$ cat src/rtl/frame_gen.sv
// ============================================================================
// Module   : frame_gen
// Purpose  : Ethernet test-frame generator for the MAC TX byte interface.
//            Builds frames on the fly from a parameterised header, a 32-bit
//            sequence number and a selectable payload pattern. Frame length,
//            inter-frame gap and frames per burst are latched at start.
// Ports    : tx_clk, reset_n          clock / async active-low reset
//            start, stop               burst control pulses
//            cfg_len/ifg/count/mode    burst configuration (latched at start)
//            conf_tx_*                 static MAC configuration outputs
//            mac_tx_data/dvld/ack      MAC TX byte interface
//            frame_sent, done, busy    status pulses / level
//            frames_sent               free-running frame counter (wraps)
// Revision : 1.0  initial release
// ============================================================================
`default_nettype none

module frame_gen #(
   parameter logic [47:0] DST_MAC  = 48'hFFFFFFFFFFFF,
   parameter logic [47:0] SRC_MAC  = 48'h0012E228130E,
   parameter logic [15:0] ETH_TYPE = 16'h88B5,
   parameter int          JUMBO    = 0
) (
   input  logic        tx_clk,
   input  logic        reset_n,
   input  logic        start,
   input  logic        stop,
   input  logic [13:0] cfg_len,
   input  logic [15:0] cfg_ifg,
   input  logic [15:0] cfg_count,
   input  logic [1:0]  cfg_mode,
   output logic        conf_tx_en,
   output logic        conf_tx_jumbo_en,
   output logic        conf_tx_no_gen_crc,
   output logic [7:0]  mac_tx_data,
   output logic        mac_tx_dvld,
   input  logic        mac_tx_ack,
   output logic        frame_sent,
   output logic        busy,
   output logic        done,
   output logic [31:0] frames_sent
);

   localparam logic [13:0] MIN_LEN = 14'd60;
   localparam logic [13:0] MAX_LEN = (JUMBO != 0) ? 14'd9014 : 14'd1514;
   localparam logic [13:0] PAY_IDX = 14'd18;

   typedef enum logic [1:0] {
      S_IDLE     = 2'd0,
      S_WAIT_ACK = 2'd1,
      S_DATA     = 2'd2,
      S_IFG      = 2'd3
   } state_t;

   state_t      state;
   logic [13:0] len_q;
   logic [13:0] idx;         // index of the byte currently on mac_tx_data
   logic [15:0] ifg_q;
   logic [15:0] ifg_cnt;
   logic [15:0] count_q;
   logic [15:0] burst_cnt;
   logic [1:0]  mode_q;
   logic [31:0] seq;
   logic [7:0]  lfsr;
   logic        stop_pend;

   logic [13:0] nidx;
   logic [143:0] hdr;
   logic [7:0]  hpos;
   logic [7:0]  lfsr_cur;
   logic [7:0]  lfsr_adv;
   logic [7:0]  pay_off;
   logic [7:0]  nbyte;
   logic        last;
   logic        burst_end;
   logic [13:0] len_clamped;
   logic [15:0] ifg_eff;

   assign conf_tx_no_gen_crc = 1'b0;

   // Next-byte generator: everything here describes the byte that will be
   // registered onto mac_tx_data at the coming edge (index nidx).
   always_comb begin
      nidx     = (state == S_DATA) ? idx + 14'd1 : 14'd1;
      hdr      = {DST_MAC, SRC_MAC, ETH_TYPE, seq};
      hpos     = 8'd143 - {nidx[4:0], 3'b000};
      // LFSR is reseeded at the first payload byte so every frame repeats
      lfsr_cur = (nidx == PAY_IDX) ? 8'hFF : lfsr;
      // Fibonacci x^8+x^6+x^5+x^4+1, shifting toward the MSB
      lfsr_adv = {lfsr_cur[6:0], lfsr_cur[7] ^ lfsr_cur[5] ^ lfsr_cur[4] ^ lfsr_cur[3]};
      // (i-18) mod 256 depends only on the low byte of i
      pay_off  = nidx[7:0] - 8'd18;
      nbyte    = 8'h00;
      if (nidx < PAY_IDX) begin
         nbyte = hdr[hpos -: 8];
      end else begin
         case (mode_q)
            2'd1:    nbyte = pay_off;
            2'd2:    nbyte = lfsr_cur;
            default: nbyte = 8'h00;
         endcase
      end
      last        = (idx == len_q - 14'd1);
      burst_end   = stop | stop_pend |
                    ((count_q != 16'd0) && (burst_cnt + 16'd1 == count_q));
      len_clamped = (cfg_len < MIN_LEN) ? MIN_LEN :
                    (cfg_len > MAX_LEN) ? MAX_LEN : cfg_len;
      ifg_eff     = (cfg_ifg == 16'd0) ? 16'd1 : cfg_ifg;
   end

   always_ff @(posedge tx_clk or negedge reset_n) begin
      if (!reset_n) begin
         state            <= S_IDLE;
         len_q            <= 14'd0;
         idx              <= 14'd0;
         ifg_q            <= 16'd0;
         ifg_cnt          <= 16'd0;
         count_q          <= 16'd0;
         burst_cnt        <= 16'd0;
         mode_q           <= 2'd0;
         seq              <= 32'd0;
         lfsr             <= 8'd0;
         stop_pend        <= 1'b0;
         conf_tx_en       <= 1'b0;
         conf_tx_jumbo_en <= 1'b0;
         mac_tx_data      <= 8'd0;
         mac_tx_dvld      <= 1'b0;
         frame_sent       <= 1'b0;
         busy             <= 1'b0;
         done             <= 1'b0;
         frames_sent      <= 32'd0;
      end else begin
         conf_tx_en       <= 1'b1;
         conf_tx_jumbo_en <= (JUMBO != 0);
         frame_sent       <= 1'b0;
         done             <= 1'b0;
         case (state)
            S_IDLE: begin
               // start has priority; a stop in the same cycle is dropped
               if (start) begin
                  len_q       <= len_clamped;
                  ifg_q       <= ifg_eff;
                  count_q     <= cfg_count;
                  mode_q      <= cfg_mode;
                  seq         <= 32'd0;
                  burst_cnt   <= 16'd0;
                  stop_pend   <= 1'b0;
                  busy        <= 1'b1;
                  mac_tx_dvld <= 1'b1;
                  mac_tx_data <= DST_MAC[47:40];
                  state       <= S_WAIT_ACK;
               end
            end
            S_WAIT_ACK: begin
               if (stop) stop_pend <= 1'b1;
               if (mac_tx_ack) begin
                  idx         <= nidx;
                  mac_tx_data <= nbyte;
                  lfsr        <= lfsr_adv;
                  state       <= S_DATA;
               end
            end
            S_DATA: begin
               if (stop) stop_pend <= 1'b1;
               if (last) begin
                  mac_tx_dvld <= 1'b0;
                  mac_tx_data <= 8'd0;
                  frame_sent  <= 1'b1;
                  seq         <= seq + 32'd1;
                  frames_sent <= frames_sent + 32'd1;
                  burst_cnt   <= burst_cnt + 16'd1;
                  if (burst_end) begin
                     busy  <= 1'b0;
                     done  <= 1'b1;
                     state <= S_IDLE;
                  end else begin
                     ifg_cnt <= ifg_q - 16'd1;
                     state   <= S_IFG;
                  end
               end else begin
                  idx         <= nidx;
                  mac_tx_data <= nbyte;
                  lfsr        <= lfsr_adv;
               end
            end
            S_IFG: begin
               if (stop || stop_pend) begin
                  busy  <= 1'b0;
                  done  <= 1'b1;
                  state <= S_IDLE;
               end else if (ifg_cnt == 16'd0) begin
                  mac_tx_dvld <= 1'b1;
                  mac_tx_data <= DST_MAC[47:40];
                  state       <= S_WAIT_ACK;
               end else begin
                  ifg_cnt <= ifg_cnt - 16'd1;
               end
            end
            default: state <= S_IDLE;
         endcase
      end
   end

endmodule

`default_nettype wire

$ cat config.mk
export PLATFORM = asap7
export DESIGN_NAME = frame_gen
export DESIGN_NICKNAME = d
export VERILOG_FILES = /design/src/rtl/frame_gen.sv
export SDC_FILE = /design/constraint.sdc
export NUM_CORES = 1
export LEC_CHECK = 0
export ABC_CLOCK_PERIOD_IN_PS = 990
export BUFFER_PORTS_ARGS = -buffer_cell BUFx2_ASAP7_75t_R
export CORE_ASPECT_RATIO = 0.7
export CORE_MARGIN = 1
export CORE_UTILIZATION = 61
export CORNER = TC
export DETAILED_ROUTE_END_ITERATION = 10
export GPL_ROUTABILITY_DRIVEN = 0
export PLACE_DENSITY = 0.88
export SLEW_MARGIN = 5
export SYNTH_ARGS = -nofsm -noshare
export SYNTH_HDL_FRONTEND = slang
export SYNTH_SLANG_ARGS = --single-unit
$ cat constraint.sdc
# times in ps, capacitances in fF
create_clock -name tx_clk -period 990 [get_ports tx_clk]
set_clock_uncertainty 5 [all_clocks]
set_input_delay 49.5 -clock tx_clk [delete_from_list [all_inputs] [get_ports tx_clk]]
set_output_delay 49.5 -clock tx_clk [all_outputs]
set_load 1 [all_outputs]
# Yosys cells after proc, flatten, opt, wreduce, memory -nomap -nowiden
# Cells that the tools add are included.
[classes]
addsub = 9
n_lt_le_gt_ge = 3
n_eq_ne = 20
shift = 1
mux = 55
bitwise_logic = 5
reduce_logical = 22
[ops]
columns = ["cell", "count"]
rows = [
  ["151-bit by 9-bit variable part select with 8-bit output", 1],
  ["16-bit two-way mux", 7],
  ["8-bit two-way mux", 9],
  ["14-bit two-way mux", 5],
  ["32-bit by 1-bit adder with 32-bit output (second input constant)", 2],
  ["32-bit two-way mux", 2],
  ["16-bit case mux with 2 select lines", 2],
  ["32-bit case mux with 2 select lines", 1],
  ["16-bit logical NOT", 2],
  ["8-bit case mux with 2 select lines", 2],
  ["8-bit case mux with 4 select lines", 1],
  ["16-bit by 1-bit subtractor with 16-bit output (second input constant)", 2],
  ["14-bit case mux with 2 select lines", 1],
  ["2-bit inequality test (second input constant)", 10],
  ["16-bit by 1-bit adder with 16-bit output (second input constant)", 1],
  ["16-bit == test", 1],
  ["16-bit nonzero test", 1],
  ["5-bit AND reduction", 3],
  ["14-bit by 1-bit adder with 14-bit output (second input constant)", 1],
  ["14-bit == test", 1],
  ["14-bit by 5-bit == test with 1-bit output (second input constant)", 1],
  ["14-bit by 11-bit greater-than comparator with 1-bit output (second input constant)", 1],
  ["14-bit by 5-bit less-than comparator with 1-bit output (second input constant)", 1],
  ["14-bit by 6-bit less-than comparator with 1-bit output (second input constant)", 1],
  ["23 further kinds", 56],
]
[totals]
register_bits = 182
inputBits = 53
out_inout_bits = 47
word_cells = 133

# Logic depth before layout (Yosys ltp)
# Gate-level depths: netlist (run 1).
[logic_depth]
ltp_word = 9
ltp_mapped = 13
mapped_depth_nobuf = 9

# Worst setup path before layout (run 1)
# OpenSTA, ideal clock, no wires.
[synth_timing]
kind = "flip-flop to flip-flop"
from = "register len_q[1]"
to = "register frames_sent[26]"
setup_time_ps = 24.9
t_arrival_ps = 484.1
required_time_ps = 960.1
path_slack_ps = 476.0
stages_incl_launch_ff = 12
path_buffers = 2
synth_period_minus_slack_ps = 514.0
cell_sequence = "DFFASRHQNx1 > BUFx6f > AND4x2 > AND4x1 > XNOR2x2 > OR5x1 > OR4x1 > OR5x1 > OR4x1 > BUFx6f > OR5x1 > XNOR2x1"
[synth_via]
elab_chain_cells = 3
[synth_lines]
columns = ["item", "line_no", "source"]
rows = [
  ["start: declaration", "56", "logic [13:0] len_q;"],
  ["start signal: assignment", "141", "len_q <= len_clamped;"],
  ["14-bit by 1-bit subtractor with 14-bit output", "103", "last = (idx == len_q - 14'd1);"],
  ["14-bit == test", "103", ""],
  ["2-bit AND reduction (no source line)", "-", ""],
  ["end signal: assignment", "170", "frames_sent <= frames_sent + 32'd1;"],
  ["end: declaration", "41", "output logic [31:0] frames_sent"],
]
# Every way passes these cells.
# A chain may end at the register's enable or synchronous reset.

# Final worst setup path (run 1)
[layout_timing]
from = "register burst_cnt[1]"
to = "register ifg_cnt[13]"
[layout_via]
elab_chain_cells = 6
[layout_lines]
columns = ["item", "line_no", "source"]
rows = [
  ["start: declaration", "61", "logic [15:0] burst_cnt;"],
  ["start signal: assignment", "171", "burst_cnt <= burst_cnt + 16'd1;"],
  ["16-bit by 1-bit adder with 16-bit output", "105", "((count_q != 16'd0) && (burst_cnt + 16'd1 == count_q));"],
  ["16-bit == test", "105", ""],
  ["1-bit logical AND", "105", ""],
  ["1-bit bitwise OR", "104", "burst_end = stop | stop_pend |"],
  ["2-bit inequality test (no source line)", "-", ""],
  ["5-bit AND reduction (no source line)", "-", ""],
  ["end signal: assignment", "177", "ifg_cnt <= ifg_q - 16'd1;"],
  ["end signal: assignment", "196", "ifg_cnt <= ifg_cnt - 16'd1;"],
  ["end: declaration", "59", "logic [15:0] ifg_cnt;"],
]
# Every way passes these cells.

==> reports/results.ini, run 1 <==
[place]
port_buffers=97
hpwl_um=2403
placed_cell_area_um2=179.3

[routing]
num_vias=12465
drt_wl_total_um=3400
vias_per_cell=7.733
firstDrtPassIters=4
top_layer=M5
drcViolationCount=0
routedLengthm2_um=1224
ant_nets=0
dr_wl_m3_um=1656
wl_per_cell_um=2.109
m4WireLength_um=423
drtIter0Drc=347

[synthesis]
syn_inst=1180
synth.area.top_cells=DFFASRHQNx1 41%, XNOR2x2 7.3%, AO21x1 5.7%
yosysWarnings=1
ys_seq_area_share_pct=40.97
ys_types=40
async_reset_ff_share_pct=100.0
ys_ff_latch=179
syn_area_per_cell_um2=0.1404
synth_top_flop_cell=DFFASRHQNx1
synth_top_area_cell=DFFASRHQNx1
syn-cell-area_um2=165.6
synth_top_area_share_pct=40.97

[timing]
drv_slew=0
hold_viol=0
setup_viol=0
tightest_slew_ps=226.3
grt_setup_unrepaired=no
tns_ps=0
finalCriticalPeriod_ps=645.8
period_share_pct=65.23
relSlewSlack_pct=29.29
fmax_mhz=1549

[worst_setup_path]
worstRegToRegCells=10
crit_type=reg2reg
startpoint_type=flop
required_ps=1064
cp.arrival_ps=719
crit_path_max_fanout=21
end_kind=flop

[clock_network]
cts_setup_buffers=0
cts_root_buf=BUFx4
path_clk_slew_ps=17
cts_buffers=17
clk_latency_ps=88
cts_tree=done
cts.sinks=179
clockBufferDepth=2
htreeDepth=4

[min_path]
hold_class=in2reg
hold_depth=4

[global_routing]
grt_max_degree=131
grt_pass1_vias=11136
grt_pass1_wl_um=5432
grt-ovfl-total=0
track_usage_pct=12.09

[cells_and_area]
regArea_um2=67.86
diodes=0
syn_to_final_growth_pct=15.42
finish.instance_area_um2=191.2
drive_above_1_share_pct=32.74
fill_cells=1274
fin_nets=1554
multiInputGateArea_um2=87.89

[floorplanning]
pin_count=100
rows=50
dieArea_um2=342.5
dieHeight_um=15.79
core_area_um2=265.4
start_util_pct=62.42
die_w_um=21.69

[pwr]
p_leak_nw=142.5
ir_drop_mv=1.942
p_per_area_nw_per_um2=4559

[flow_run]
drv_cap=0

[status]
status=complete, no violations

## repair_timing
item,4_1_cts,5_1_grt
hold buffers,75,5
gates resized for setup,0,0
endpoints found under the hold margin,93,14
## synth_stat cells, types with 2 or more instances
library cell / count
XNOR2x1: 2
OA211x2: 17
OR4x1: 37
OR5x1: 21
XNOR2x2: 75
NAND2x1: 52
DFFASRHQNx1: 179
BUFx2: 55
AOI22x1: 9
AND5x1: 8
XOR2x2: 18
AND3x1: 55
AOI21x1: 24
OA22x2: 2
NOR3x1: 6
INVx1: 113
OR3x1: 66
OAI21x1: 40
AO32x1: 2
BUFx3: 4
AO211x2: 2
AO22x1: 5
OAI22x1: 4
AOI211x1: 8
AO221x1: 9
BUFx6f: 3
AND4x1: 23
OR2x2: 31
OA21x2: 64
AO21x1: 107
NAND3x1: 4
AND2x2: 66
OA31x2: 2
NOR2x1: 61
## routing by layer
| layer | vias up | GRT usage, % |
|---|---|---|
| M1 | 4542 | - |
| M2 | 6812 | 30.26 |
| M3 | 1007 | 23.51 |
| M4 | 104 | 3.165 |
| M5 | 0 | 2.483 |
| M6 | 0 | 0 |
| M7 | - | 0 |
## metrics by stage
stage	setup slack [ps]	utilization (%)	total power [mW]	hold WS, ps	instances
after CTS	355.0	71.74	0.8654	0.04455	1606
final	344.2	72.04	0.8716	8.159	1612
after global routing	332.8	72.04	0.8974	2.843	1612
after detailed placement	362.7	67.58	0.6891	52.94	1501
after global placement	371.8	67.58	0.6816	50.45	1501
after floorplan	476.0	-	0.6437	23.34	1360
## state kept, by name, summed over array words and instances, names as in the netlist
signal and cells:
burst_cnt 16, busy 1, conf_tx_en 1, count_q 16, done 1, frame_sent 1
frames_sent 32, idx 14, ifg_cnt 16, ifg_q 16, len_q 11, lfsr 8
mac_tx_data 8, mac_tx_dvld 1, mode_q 2, seq 32, state 2, stop_pend 1
## power breakdown
group | leakage [nW] | internal (mW) | total, mW | switching [mW]
clock network | 7.07 | 0.0899 | 0.173 | 0.0832
logic | 107 | 0.206 | 0.405 | 0.199
registers | 28.5 | 0.228 | 0.293 | 0.0647
## worst max-delay path, cell delays in order, from the launching register on
cell	delay (ps)
DFFASRHQNx1	85
OR5x1	90
OR5x1	76
OR3x1	45
XNOR2x2	33
OA21x2	22
AO31x2	28
AO32x1	102
BUFx3	60
NOR2x1	31
AO221x1	44
## placed cells by master, fill, tap and decap left out, types with 61 or more instances in the layout
cell type    netlist  final
XNOR2x2           75     75
AO21x1           107    107
OA21x2            64     64
INVx1            113    113
AND2x2            66     66
OR3x1             66     66
BUFx2             55    177
DFFASRHQNx1      179    179
NOR2x1            61     61
TIEHIx1            1    180
## kinds of logic (layout without fill, tap and decap cells)
group           count (synthesis)  after routing  synth area share (%)
simple gates                  431            431                 24.26
buf+inv                       176            328                 5.915
compound gates                297            297                 19.59
flops                         179            179                 40.97
xor+xnor                       95             95                 9.217
other cells                     2            182               0.05282
## layout make-up
type,instances,share of cell area (%)
multi-input cells,823,45.97
flip-flops and latches,179,35.49
repair buffers,184,7.306
tie cells,182,4.164
inverters,114,2.616
clock buffers,22,2.166
well taps,100,1.525
clock inverters,8,0.7550
## worst paths after layout
path,startpoint,end,slack [ps]
max,burst_cnt[1],ifg_cnt[13],344
max in group asynchronous,reset_n,ifg_cnt[14],844
min in group asynchronous,reset_n,frames_sent[13],12
min reg2reg,mac_tx_data[0],mac_tx_data[0],53
min,cfg_len[4],len_q[4],8
max reg2reg,burst_cnt[1],ifg_cnt[13],344
Note: power is estimated with default switching activity, not from simulation.
==> run 2: changes to the inputs <==
ABC_CLOCK_PERIOD_IN_PS = 594   (was 990)
CORE_UTILIZATION = 55   (was 61)
PLACE_DENSITY = 0.84   (was 0.88)
clock period = 594 ps   (was 990 ps; I/O delays follow)
==> run 2 against run 1 <==
  * Via count is 2.8% higher
  * Fmax is 17% higher
  * Sequential share of layout area fell by 1.2 points
  * First-iteration DRC count is 4.3% higher
  * Clock-buffer cell count decreased by 3
  * Sequential cell count stayed put
  * Largest cell class unchanged
==> reports/results.ini, run 2 (synthesis results as in run 1) <==
[status]
status=complete, no violations

[worst_setup_path]
r2r-end=ifg_cnt[14]
crit_type=reg2reg
crit_end=ifg_cnt[14]
crit_path_start=len_q[2]
startpoint_type=flop
worstRegToRegCells=10  ; unchanged
required_ps=659  ; -405 ps
r2r_setup_slack_ps=44  ; -300 ps
cp_num_buf_inv=2  ; +1
crit_family=simple AND/OR/NAND/NOR gates
slowest_stage=DFFASRHQNx1
end_kind=flop
worstReg2RegStart=len_q[2]
crit_path_max_fanout=34  ; +62%
path_cells=AND4x2, AND4x1, XNOR2x2, OR5x1, OR4x1, BUFx3, AO32x1, BUFx6f, NOR2x1, AO211x2
cp.arrival_ps=615  ; -105 ps
max_stage_delay_ps=77  ; -25 ps
cp_num_cells=10  ; unchanged

[global_routing]
grt_pass1_vias=11340  ; +1.8%
track_usage_pct=11.61  ; -0.48 points
grt-ovfl-total=0  ; unchanged
grt_pass1_wl_um=5645  ; +3.9%
grt_max_degree=80  ; -39%

[routing]
drt_wl_total_um=3543  ; +4.2%
num_vias=12808  ; +2.8%
firstDrtPassIters=4  ; unchanged
drtIter0Drc=362  ; +4.3%
ant_nets=0  ; unchanged
drcViolationCount=0  ; unchanged
wl_per_cell_um=2.085  ; -1.1%
vias_per_cell=7.539  ; -2.5%

[clock_network]
clockBufferDepth=2  ; unchanged
clk_latency_ps=91  ; +2 ps
htreeDepth=4  ; unchanged
cts_tree=done
path_clk_slew_ps=19  ; +2 ps
cts.sinks=179  ; unchanged
cts_root_buf=BUFx4
cts_setup_buffers=0  ; unchanged
cts_buffers=17  ; unchanged

[cells_and_area]
fin_nets=1633  ; +5.1%
regArea_um2=67.86  ; unchanged
diodes=0  ; unchanged
syn_to_final_growth_pct=19.40
mostFrequentLayoutCells=239 x BUFx2, 180 x TIEHIx1, 179 x DFFASRHQNx1, 113 x INVx1, 107 x AO21x1
reg.largest.list=frames_sent x32, seq x32
fill_cells=1465  ; +15%
final_common_cell=BUFx2
multiInputGateArea_um2=87.89  ; unchanged
utilization_pct=66.82  ; -5.2 points
drive_above_1_share_pct=36.16  ; +3.4 points

[timing]
tightest_slew_ps=244.8  ; +18.56 ps
fmax_mhz=1818  ; +17%
tns_ps=0  ; unchanged
finalCriticalPeriod_ps=550.1  ; -95.61 ps
grt_setup_unrepaired=no
period_share_pct=92.62  ; +27 points
hold_viol=0  ; unchanged
setup_viol=0  ; unchanged
drv_slew=0  ; unchanged
relSlewSlack_pct=23.49  ; -5.8 points

[min_path]
hold_class=in2reg

[floorplanning]
rows=53  ; +6.0%
start_util_pct=55.96  ; -6.5 points
dieHeight_um=16.52  ; +4.6%
core_area_um2=296.0  ; +12%
die_w_um=22.74  ; +4.8%
pin_count=100  ; unchanged
dieArea_um2=375.7  ; +9.7%

[pwr]
p_leak_nw=150.5  ; +5.6%
p_per_area_nw_per_um2=7715  ; +69%
ir_drop_mv=3.305  ; +70%

[flow_run]
drv_cap=0  ; unchanged

[place]
hpwl_um=2456  ; +2.2%
port_buffers=97  ; unchanged

## run 2: changes by cell type in the layout (fill, tap and decap cells not counted), moves of 2 or more
cell and delta:
BUFx10 +3, BUFx2 +62, BUFx3 +15, BUFx8 -3, CKINVDCx5p33 -3, CKINVDCx6p67 +2, INVx6 +2, INVx8 +2
## run 2: layout make-up
class                           instances  area share, %
Clock buffer                           19          1.909
Clock inverter                         13          1.202
Inverter                              114          2.529
Multi-Input combinational cell        823          44.44
Sequential cell                       179          34.31
Tap cell                              106          1.563
Tie cell                              182          4.025
Timing Repair Buffer                  263          10.02
## run 2: timing repair
action | in CTS | in global routing
setup endpoints to repair | 0 | 0
hold buffers | 140 | 4
endpoints found under the hold margin | 129 | 6
## run 2: layer usage
layer  routed length (um)  global-route usage [%]
M2                   1324                   29.63
M3                   1674                   21.89
M7                      0                       0
M4                    457                   3.545
M5                     86                   2.089
M6                      0                       0
## run 2: worst min-delay path, delay by kind of cell
family | cells | cell delay (ps)
compound gates | 1 | 17
buf+inv | 3 | 49
simple gates | 1 | 19
## run 2: stage by stage
stage	power [mW]	std cells	cell area (um2)	hold WS (ps)	setup WS, ps
final	1.526	1699	197.8	3.687	43.85
after global routing	1.571	1699	197.8	-0.2847	30.57
after CTS	1.514	1695	197.5	0.03642	51.39
after detailed placement	1.159	1523	181.0	41.50	55.11
after global placement	1.150	1523	181.0	43.21	64.09
after floorplan	1.073	1360	173.5	3.537	80.04
## run 2: worst min path at each step
stage / startpoint / endpoint / slack, ps / cells after the start
6_report: cfg_mode[0] / mode_q[0] / 4 / 5
5_1_grt: cfg_count[3] / count_q[3] / -0.3 / 5
4_1_cts: cfg_count[3] / count_q[3] / 0.04 / 5
3_5_place_dp: reset_n / ifg_cnt[9] / 41 / 1
3_3_place_gp: reset_n / ifg_cnt[9] / 43 / 1
2_1_floorplan: reset_n / burst_cnt[0] / 4 / 0
## run 2: where the power goes
| part | switching [mW] | leakage [nW] | total, mW | internal [mW] |
|---|---|---|---|---|
| sequential | 0.0884 | 28.5 | 0.469 | 0.380 |
| clock | 0.160 | 7.77 | 0.309 | 0.149 |
| combinational | 0.364 | 114 | 0.749 | 0.385 |
==> run 3: changes to the inputs <==
CORE_ASPECT_RATIO = unset   (was 0.7)
==> run 3 against run 2 <==
  * First-iteration DRC count fell by 11%
  * Die area fell by 0.30%
  * Core utilization rose by 0.42 points
  * Fmax fell by 0.40%
  * Critical endpoint unchanged
  * Largest power group unchanged
==> reports/results.ini, run 3 (synthesis results as in run 1) <==
[cells_and_area]
fill_cells=1417  ; -3.3%
syn_to_final_growth_pct=19.32  ; about the same
diodes=0  ; unchanged
utilization_pct=67.24  ; +0.42 points
reg.largest.list=frames_sent x32, seq x32
fin_nets=1623  ; -0.61%
final_common_cell=BUFx2
drive_above_1_share_pct=35.75  ; -0.40 points
finish.instance_area_um2=197.6  ; about the same
mostFrequentLayoutCells=230 x BUFx2, 180 x TIEHIx1, 179 x DFFASRHQNx1, 113 x INVx1, 107 x AO21x1

[clock_network]
cts.sinks=179  ; unchanged
cts_tree=done
path_clk_slew_ps=18  ; about the same
hold_buffers=133  ; -5.0%
clk_latency_ps=89  ; -2 ps
htreeDepth=4  ; unchanged
cts_buffers=17  ; unchanged
cts_root_buf=BUFx4
clockBufferDepth=2  ; unchanged
cts_setup_buffers=0  ; unchanged

[worst_setup_path]
r2r_setup_slack_ps=42  ; -2 ps
crit_family=simple AND/OR/NAND/NOR gates
cp.arrival_ps=615  ; about the same
path_cells=OR5x1, OR5x1, OR3x1, XNOR2x2, OA21x2, AO31x2, AO32x1, BUFx6f, NOR2x1, AO211x2
cpMostUsedCell=OR5x1
startpoint_type=flop
cp_num_buf_inv=1  ; -1
required_ps=657  ; -2 ps
crit_type=reg2reg
crit_path_max_fanout=34  ; unchanged
slowest_stage=OR5x1
max_stage_delay_ps=90  ; +13 ps
worstReg2RegStart=burst_cnt[1]
worstRegToRegCells=10  ; unchanged
end_kind=flop
r2r-end=ifg_cnt[14]

[routing]
drt_wl_total_um=3474  ; -1.9%
ant_nets=0  ; unchanged
vias_per_cell=7.373  ; -2.2%
num_vias=12601  ; -1.6%
drcViolationCount=0  ; unchanged
firstDrtPassIters=4  ; unchanged
drtIter0Drc=321  ; -11%
wl_per_cell_um=2.033  ; -2.5%

[timing]
tns_ps=0  ; unchanged
setup_viol=0  ; unchanged
drv_slew=0  ; unchanged
tightest_slew_ps=255.1  ; +10.25 ps
period_share_pct=92.99  ; +0.37 points
fmax_mhz=1810  ; -0.40%
relSlewSlack_pct=20.29  ; -3.2 points
grt_setup_unrepaired=no
hold_viol=0  ; unchanged
finalCriticalPeriod_ps=552.4  ; +2.210 ps

[flow_run]
drv_cap=0  ; unchanged

[place]
port_buffers=97  ; unchanged
placed_cell_area_um2=181.5  ; +0.27%
hpwl_um=2349  ; -4.3%

[floorplanning]
start_util_pct=56.35  ; +0.39 points
pin_count=100  ; unchanged
die_w_um=19.35  ; -15%
dieArea_um2=374.5  ; -0.30%
rows=63  ; +19%
dieHeight_um=19.35  ; +17%
core_area_um2=293.9  ; -0.68%

[global_routing]
grt_pass1_vias=11498  ; +1.4%
grt_max_degree=92  ; +15%
grt-ovfl-total=0  ; unchanged
grt_pass1_wl_um=5615  ; -0.53%
track_usage_pct=11.50  ; -0.11 points

[pwr]
p_leak_nw=149.3  ; -0.80%
p_per_area_nw_per_um2=7692  ; -0.29%
ir_drop_mv=4.511  ; +36%

[status]
status=complete, no violations

[min_path]
hold_depth=4  ; -1
hold_end=state[1]
min_from=mac_tx_ack
hold_class=in2reg

-- run 3: area by class of cell --
class,count,area [um2],share of cell area (%)
well taps,126,3.674,1.859
multi-input cells,823,87.89,44.47
inverters,114,5.001,2.530
tie cells,182,7.961,4.028
repair buffers,253,19.07,9.650
clock buffers,20,3.951,1.999
flip-flops and latches,179,67.86,34.33
clock inverters,12,2.231,1.129
-- run 3: how the worst max path moves through the flow --
| stage | end | startpoint | depth (start not counted) | slack, ps |
|---|---|---|---|---|
| after floorplan | frames_sent[26] | len_q[1] | 11 | 80 |
| after global placement | frames_sent[31] | len_q[2] | 9 | 60 |
| after detailed placement | frames_sent[31] | len_q[2] | 9 | 52 |
| after CTS | frames_sent[31] | len_q[2] | 9 | 51 |
| after global routing | ifg_cnt[14] | len_q[2] | 10 | 32 |
| final | ifg_cnt[14] | burst_cnt[1] | 10 | 42 |
-- run 3: report_power, final --
part / switching (mW) / leakage (nW) / internal (mW)
clock: 0.151 / 7.64 / 0.152
sequential: 0.0905 / 28.5 / 0.380
combinational: 0.361 / 113 / 0.385
total: 0.603 / 149 / 0.918
-- run 3: worst register-to-register path, stage delays in order (launching register included) --
cell and delay (ps):
DFFASRHQNx1 85, OR5x1 90, OR5x1 79, OR3x1 46
XNOR2x2 31, OA21x2 18, AO31x2 24, AO32x1 36
BUFx6f 30, NOR2x1 52, AO211x2 38
-- run 3: layer usage --
metal / vias to the layer above / global-route usage (%) / wire length, um
M1: 4680 / - / -
M4: 103 / 2.439 / 364
M7: - / 0 / 0
M2: 6936 / 26.67 / 1199
M5: 0 / 2.605 / 96
M6: 0 / 0 / 0
M3: 882 / 24.36 / 1814
-- run 3: stage by stage --
step	hold slack (ps)	instances	power [mW]	worst slack (ps)
final	2.896	1709	1.520	41.64
after global routing	0.2873	1709	1.566	31.98
after CTS	0.04086	1707	1.508	50.52
after detailed placement	49.63	1542	1.161	52.22
after floorplan	3.537	1360	1.073	80.04
after global placement	49.36	1542	1.153	60.21
